==> config.mk <==
export PLATFORM = asap7
export DESIGN_NAME = fp_mac_stream
export DESIGN_NICKNAME = d
export VERILOG_FILES = /design/src/rtl/fp_mac_pkg.sv /design/src/rtl/fp_mac_quant.sv /design/src/rtl/fp_mac_stream.sv
export SDC_FILE = /design/constraint.sdc
export NUM_CORES = 2
export LEC_CHECK = 0
export ABC_AREA = 1
export BUFFER_PORTS_ARGS = -buffer_cell BUFx2_ASAP7_75t_R
export CAP_MARGIN = 20
export CORE_MARGIN = 0.5
export CORE_UTILIZATION = 69
export CORNER = WC
export DETAILED_ROUTE_END_ITERATION = 8
export HOLD_SLACK_MARGIN = 8.0
export PLACE_DENSITY = 0.95
export SKIP_LAST_GASP = 1
export SYNTH_ARGS = -nofsm -noshare
export SYNTH_HDL_FRONTEND = slang
export SYNTH_SLANG_ARGS = --single-unit
==> constraint.sdc <==
# times in ps, capacitances in fF
create_clock -name clk -period 1900 [get_ports clk]
set_input_delay 95 -clock clk [delete_from_list [all_inputs] [get_ports clk]]
set_output_delay 95 -clock clk [all_outputs]
set_load 2 [all_outputs]
==> src/rtl/fp_mac_pkg.sv <==
// fp_mac_pkg: shared state encoding, width helpers and round/saturate quantizer for the fixed-point MAC.
package fp_mac_pkg;
  typedef enum logic [1:0] {IDLE, ACCUM, DRAIN, OUTPUT} state_t;
  localparam int QW = 128;
  typedef struct packed {
    logic signed [QW-1:0] val;
    logic sat;
  } q_t;
  function automatic int acc_width(input int in_w, input int lanes, input int beats_max);
    return 2*in_w + $clog2(lanes*beats_max);
  endfunction
  function automatic int beat_cnt_width(input int beats_max);
    return $clog2(beats_max+1);
  endfunction
  // Round half up, arithmetic shift, then clip to the signed or unsigned output range.
  function automatic q_t quantize(input logic signed [QW-1:0] v, input int sh, input int out_w, input bit sgn);
    logic signed [QW-1:0] one, r, hi, lo;
    q_t q;
    one = 1;
    r = (v + ((one <<< sh) >>> 1)) >>> sh;
    hi = sgn ? (one <<< (out_w-1)) - one : (one <<< out_w) - one;
    lo = '0;
    if (sgn) lo = -(one <<< (out_w-1));
    q.sat = (r > hi) || (r < lo);
    q.val = (r > hi) ? hi : (r < lo) ? lo : r;
    return q;
  endfunction
endpackage

==> src/rtl/fp_mac_quant.sv <==
// fp_mac_quant: combinational round, shift and saturate of a wide accumulator to the output format.
module fp_mac_quant
  import fp_mac_pkg::*;
#(
  parameter int ACC_W = 38,
  parameter int SH = 8,
  parameter int OUT_W = 16,
  parameter int SIGNED = 1
) (
  input  logic [ACC_W-1:0] acc,
  output logic [OUT_W-1:0] data,
  output logic             sat
);
  logic signed [QW-1:0] v;
  q_t q;
  logic unused_hi;
  assign v = {{(QW-ACC_W){(SIGNED != 0) && acc[ACC_W-1]}}, acc};
  assign q = quantize(v, SH, OUT_W, SIGNED != 0);
  assign data = q.val[OUT_W-1:0];
  assign sat = q.sat;
  assign unused_hi = ^q.val[QW-1:OUT_W];
endmodule

==> src/rtl/fp_mac_stream.sv <==
// fp_mac_stream: pipelined streaming fixed-point dot product with configurable beat count and
// a rounded, saturated valid/ready result.
module fp_mac_stream
  import fp_mac_pkg::*;
#(
  parameter int IN_INT_W = 8,
  parameter int IN_FRAC_W = 8,
  parameter int OUT_INT_W = 8,
  parameter int OUT_FRAC_W = 8,
  parameter int LANES = 4,
  parameter int BEATS_MAX = 16,
  parameter int SIGNED = 1
) (
  input  logic                                      clk,
  input  logic                                      rst,
  input  logic [$clog2(BEATS_MAX+1)-1:0]            cfg_beats,
  input  logic                                      in_valid,
  output logic                                      in_ready,
  input  logic [LANES*(IN_INT_W+IN_FRAC_W)-1:0]     in_a,
  input  logic [LANES*(IN_INT_W+IN_FRAC_W)-1:0]     in_b,
  output logic                                      out_valid,
  input  logic                                      out_ready,
  output logic [OUT_INT_W+OUT_FRAC_W-1:0]           out_data,
  output logic                                      out_sat
);
  localparam int IN_W = IN_INT_W + IN_FRAC_W;
  localparam int PW = 2*IN_W;
  localparam int OUT_W = OUT_INT_W + OUT_FRAC_W;
  localparam int ACC_W = acc_width(IN_W, LANES, BEATS_MAX);
  localparam int CW = beat_cnt_width(BEATS_MAX);
  localparam int SH = 2*IN_FRAC_W - OUT_FRAC_W;
  state_t state, state_n;
  logic [CW-1:0] cnt, beats_n, eff;
  logic [PW-1:0] prod [LANES];
  logic [PW-1:0] s1_prod [LANES];
  logic s1_v, accept, q_sat;
  logic [ACC_W-1:0] acc, lane_sum;
  logic [OUT_W-1:0] q_data;
  assign in_ready = !rst && (state == IDLE || state == ACCUM);
  assign out_valid = state == OUTPUT;
  assign accept = in_valid && in_ready;
  assign eff = (cfg_beats == '0) ? CW'(1) : (cfg_beats > CW'(BEATS_MAX)) ? CW'(BEATS_MAX) : cfg_beats;
  // Operands are extended to full product width so a plain multiply yields the exact product.
  for (genvar i = 0; i < LANES; i++) begin : g_lane
    logic [PW-1:0] ax, bx;
    assign ax = {{IN_W{(SIGNED != 0) && in_a[i*IN_W+IN_W-1]}}, in_a[i*IN_W +: IN_W]};
    assign bx = {{IN_W{(SIGNED != 0) && in_b[i*IN_W+IN_W-1]}}, in_b[i*IN_W +: IN_W]};
    assign prod[i] = ax * bx;
  end
  always_comb begin
    lane_sum = '0;
    for (int i = 0; i < LANES; i++)
      lane_sum = lane_sum + {{(ACC_W-PW){(SIGNED != 0) && s1_prod[i][PW-1]}}, s1_prod[i]};
  end
  always_ff @(posedge clk) if (accept) s1_prod <= prod;
  always_ff @(posedge clk or posedge rst) begin
    if (rst) begin
      s1_v <= 1'b0;
      acc <= '0;
    end else begin
      s1_v <= accept;
      acc <= (state == OUTPUT && out_ready) ? '0 : s1_v ? acc + lane_sum : acc;
    end
  end
  fp_mac_quant #(.ACC_W(ACC_W), .SH(SH), .OUT_W(OUT_W), .SIGNED(SIGNED)) u_quant (
    .acc(acc), .data(q_data), .sat(q_sat)
  );
  always_comb begin
    state_n = state;
    case (state)
      IDLE:    if (accept) state_n = (eff == CW'(1)) ? DRAIN : ACCUM;
      ACCUM:   if (accept && cnt == beats_n - CW'(1)) state_n = DRAIN;
      DRAIN:   if (!s1_v) state_n = OUTPUT;
      OUTPUT:  if (out_ready) state_n = IDLE;
      default: state_n = IDLE;
    endcase
  end
  always_ff @(posedge clk or posedge rst) begin
    if (rst) begin
      state <= IDLE;
      cnt <= '0;
      beats_n <= '0;
      out_data <= '0;
      out_sat <= 1'b0;
    end else begin
      state <= state_n;
      if (accept) cnt <= (state == IDLE) ? CW'(1) : cnt + CW'(1);
      if (accept && state == IDLE) beats_n <= eff;
      if (state == DRAIN && !s1_v) begin
        out_data <= q_data;
        out_sat <= q_sat;
      end
    end
  end
endmodule

**Word level (Yosys, flattened, before mapping)**

Cells that the tools add are included.

- Add/subtract/negate cells: 7
- $mul: 4
- $lt $le $gt $ge: 3
- Equality and inequality tests: 9
- Multiplexer cells: 13
- Reductions and logical operators: 14

Operators with widths:

| operator | number |
|---|---|
| multiplier 16 x 16 -> 32 bit | 4 |
| two-way mux 38 bit | 2 |
| adder 38 x 9 -> 39 bit, second input constant | 1 |
| adder 38 bit | 1 |
| adder 34 x 32 -> 35 bit | 1 |
| adder 33 x 32 -> 34 bit | 1 |
| adder 32 x 32 -> 33 bit | 1 |
| two-way mux 16 bit | 2 |
| greater-than comparator 31 x 16 -> 1 bit, second input constant | 1 |
| less-than comparator 31 x 16 -> 1 bit, second input constant | 1 |
| two-way mux 5 bit | 3 |
| two-way mux 2 bit | 5 |
| one-hot mux 2 bit (4 select lines) | 1 |
| logical AND 1 bit | 6 |
| adder 5 x 1 -> 5 bit, second input constant | 1 |
| equality test 5 x 1 -> 1 bit, second input constant | 1 |
| equality test 5 bit | 1 |
| greater-than comparator 5 bit, second input constant | 1 |
| zero test 5 bit | 1 |
| subtractor 5 x 1 -> 5 bit, second input constant | 1 |
| equality test 2 bit, second input constant | 2 |
| != test 2 x 1 -> 1 bit, second input constant | 2 |
| != test 2 bit, second input constant | 2 |
| AND reduction 4 bit | 1 |
| other kinds (5) | 7 |

- Register bits: 196

**Longest topological paths before layout**

- Depth after elaboration: 7
- Mapped depth: 29
- Gate-level depth less buffers: 27

**Hierarchy**

From an unflattened synthesis, not the netlist that was laid out.

- Cell total of the unflattened synthesis: 7520
- Area total of the unflattened synthesis: 804.029 um^2

Modules (own cells, without submodules):

| module | times used | cells an instance | area each (um^2) |
|---|---|---|---|
| fp_mac_stream | 1 | 7287 | 779.724 |
| fp_mac_quant | 1 | 233 | 24.305 |

**Least setup slack after synthesis**

No wires, ideal clock.

- Path kind: input-to-reg
- Start point: input port in_a[31]
- End point: register s1_prod[95] in the netlist's numbering
- Library setup time: 30.0 ps
- Arrival time: 1267.8 ps
- Required time: 1870.0 ps
- Setup slack: 602.2 ps
- Cell stages on the path: 20
- Buffers on the path: 2
- Cell sequence: BUFx2 > BUFx2 > AND2x2 > XOR2x2 > AO22x1 > FAx1 > FAx1 > FAx1 > INVx1 > FAx1 > INVx1 > FAx1 > XOR2x2 > AND2x2 > NAND2x1 > NOR2x1 > OR3x1 > AOI21x1 > XOR2x2 > AOI21x1

- Word-level cells in the longest chain between the ends: 1

Ends and longest elaborated chain:

| item | line | source |
|---|---|---|
| from (decl) | fp_mac_stream.sv:19 | `input logic [LANES*(IN_INT_W+IN_FRAC_W)-1:0] in_a,` |
| multiplier 16 x 16 -> 32 bit | fp_mac_stream.sv:48 | `assign prod[i] = ax * bx;` |
| to (signal assigned) | fp_mac_stream.sv:55 | `always_ff @(posedge clk) if (accept) s1_prod <= prod;` |
| to (decl) | fp_mac_stream.sv:35 | `logic [PW-1:0] s1_prod [LANES];` |

Every way passes these cells.
A chain may end at the register's enable or synchronous reset.

**Final worst setup path**

Same ends and word-level chain as after synthesis.

==> results.json <==
{
  "status": "finished clean",
  "grtUsageTotal": 0.165,
  "final_area_um2": 804,
  "root_buffer": "BUFx8",
  "fin_nets": 8498,
  "synth-adder-area-share": 0.261,
  "cts_num_sinks": 196,
  "wl_m4_mm": 2.23,
  "clk_latency_ps": 127,
  "skew_ps": 13.5,
  "grt-ovfl-total": 0,
  "drc_errors": 0,
  "path_clk_slew_ps": 24,
  "arrival_ps": 1379,
  "hpwlAfterDp_mm": 13.7,
  "tns_ps": 0,
  "avgSynthCellArea_um2": 0.107,
  "synth_comb_area_leader": "simple AND/OR/NAND/NOR gates",
  "cts_hold_buf": 2,
  "yosysTopAreaCell": "FAx1",
  "synth-xor-area-share": 0.133,
  "postRouteAntennaNets": 0,
  "cts_setup_buffers": 0,
  "async_flop_share": 0.347,
  "core_um2": 1140,
  "clockBufferDepth": 2,
  "grt_max_degree": 76,
  "antennaDiodeCount": 0,
  "synth-warning-count": 1,
  "die_w_um": 34.9,
  "synth_area_um2": 791,
  "syn2layout_area_growth_pct": 1.67,
  "synth_top_area_share": 0.255,
  "min_period_over_period": 0.680,
  "first_pass_iters": 5,
  "rows": 125,
  "rrSetupSlack_ps": 693,
  "drt-total-wl_mm": 16.2,
  "start_kind": "input port",
  "slew-limit-headroom": 0.0496,
  "ys_top_cells_by_area": "FAx1 25%, AND2x2 12%, XOR2x2 11%, INVx1 11%, NOR2x1 7.2%",
  "seq_area_frac_synth": 0.0798,
  "whs_ps": 18.4,
  "hold_path.class": "input port to async pin",
  "finalSetupViolations": 0,
  "num_io_pins": 156,
  "place_congestion": 0.607,
  "worstMarginPinSlew_ps": 304,
  "dpl_cell_area_um2": 794,
  "cp_max_fo": 19,
  "required_ps": 1986,
  "port_buffers": 155,
  "grt_pass1_vias": 56600,
  "viasPerCell": 7.17,
  "route.m3.wl_mm": 9.01,
  "wl_m2_mm": 4.32,
  "ys_ff_latch": 196,
  "synthSimpleGateAreaFrac": 0.267,
  "vias": 55200,
  "wl_per_cell_um": 2.10,
  "ys_types": 43,
  "rsz0062_at_grt": "no",
  "cts_buffers": 17,
  "synth_compound_area_frac": 0.122,
  "htree_levels": 4,
  "die_area_um2": 1220,
  "dr.first_iter.drc_count": 1252,
  "final_layout_size_suffix_gt1_frac": 0.285,
  "netlist_instances": 7408,
  "synth_ff_type": "DFFHQNx1",
  "clock.fmax_mhz": 774,
  "layout_min_cycle_time_ps": 1292,
  "hold_viol_final": 0,
  "critical_path_class": "input port to flip-flop",
  "crit_path_end_kind": "flip-flop",
  "grt_pass1_wl_mm": 26.8,
  "maxCapViolations": 0,
  "postCtsResizedCells": 0,
  "cts_tree": "done",
  "drv_slew": 0,
  "fp.dieH_um": 34.9,
  "start_util": 0.693
}
[logic make-up (layout without fill, tap and decap cells)]
logic type,count (synthesis),in the layout
flops,196,196
simple gates,2354,2354
fa+ha+maj,1022,1022
buf+inv,2277,2188
compound gates,900,900
other cells,1,68
xor+xnor,658,658
[cell type report]
cell class / instances / area (um^2)
Clock buffer: 17 / 5.31
Clock inverter: 15 / 4.83
Fill cell: 4500 / 337
Inverter: 1982 / 87.0
Multi-Input combinational cell: 4934 / 619
Sequential cell: 196 / 63.1
Tap cell: 313 / 9.13
Tie cell: 68 / 2.97
Timing Repair Buffer: 174 / 12.8
[cells in the mapped netlist (16+ instances only)]
| cell | instances |
|---|---|
| AOI21x1 | 202 |
| DFFASRHQNx1 | 68 |
| INVx1 | 1969 |
| XNOR2x2 | 100 |
| MAJx2 | 34 |
| OAI22x1 | 16 |
| FAx1 | 988 |
| XOR2x2 | 555 |
| AND3x1 | 88 |
| BUFx2 | 280 |
| OR3x1 | 27 |
| AO22x1 | 18 |
| AND2x2 | 1065 |
| OA21x2 | 45 |
| NOR2x1 | 648 |
| OAI21x1 | 205 |
| NAND2x1 | 402 |
| DFFHQNx1 | 128 |
| AO21x1 | 340 |
| OR2x2 | 41 |
| NAND3x1 | 25 |
| AO32x1 | 36 |
[routing by layer]
layer	vias up	share of wire	GRT usage
M7	-	0	0
M6	0	0.000062	0
M5	4	0.037	0.0384
M4	477	0.14	0.0351
M3	4752	0.56	0.379
M2	30900	0.27	0.347
M1	19100	-	-
[sequential cells by signal, indices dropped and copies added (netlist names)]
name      flops
cnt           5
acc          38
s1_v          1
out_data     16
beats_n       5
out_sat       1
s1_prod     128
state         2
[metrics by stage]
step,worst slack [ps],cells,util
2_1_floorplan,602,7475,-
6_report,608,7699,0.705
3_5_place_dp,497,7665,0.696
3_3_place_gp,534,7665,0.696
4_1_cts,615,7699,0.705
5_1_grt,556,7699,0.705
[worst paths after layout]
kind | start | end | depth (start not counted)
max in group asynchronous | rst | acc[34] | 3
setup reg to reg | s1_prod[65] | acc[37] | 20
hold reg to reg | s1_prod[42] | s1_prod[42] | 1
setup / recovery | in_a[31] | s1_prod[95] | 22
min in group clk | cfg_beats[3] | beats_n[3] | 4
hold / removal | rst | acc[35] | 2
[critical path, cell delays in order]
cell and delay [ps]:
BUFx2 62, AND2x2 58, INVx1 22, AND3x1 27, AO21x1 39, XOR2x2 76, AO21x1 121, FAx1 148
INVx1 70, FAx1 104, INVx1 33, FAx1 87, INVx1 29, FAx1 107, XOR2x2 68, AND2x2 40
NAND2x1 29, NOR2x1 24, OR3x1 47, AOI21x1 22, XOR2x2 44, AOI21x1 17
[layout by cell type, fill, tap and decap left out, types with 100 or more instances in the layout]
cell      Yosys  layout
AND2x2     1065    1065
AO21x1      340     340
AOI21x1     202     202
BUFx2       280     171
DFFHQNx1    128     128
FAx1        988     988
INVx1      1969    1967
NAND2x1     402     402
NOR2x1      648     648
OAI21x1     205     205
XNOR2x2     100     100
XOR2x2      555     555
Power is not shown: default switching activity piles up to over one toggle a cycle in this logic, so the estimate is an artifact.
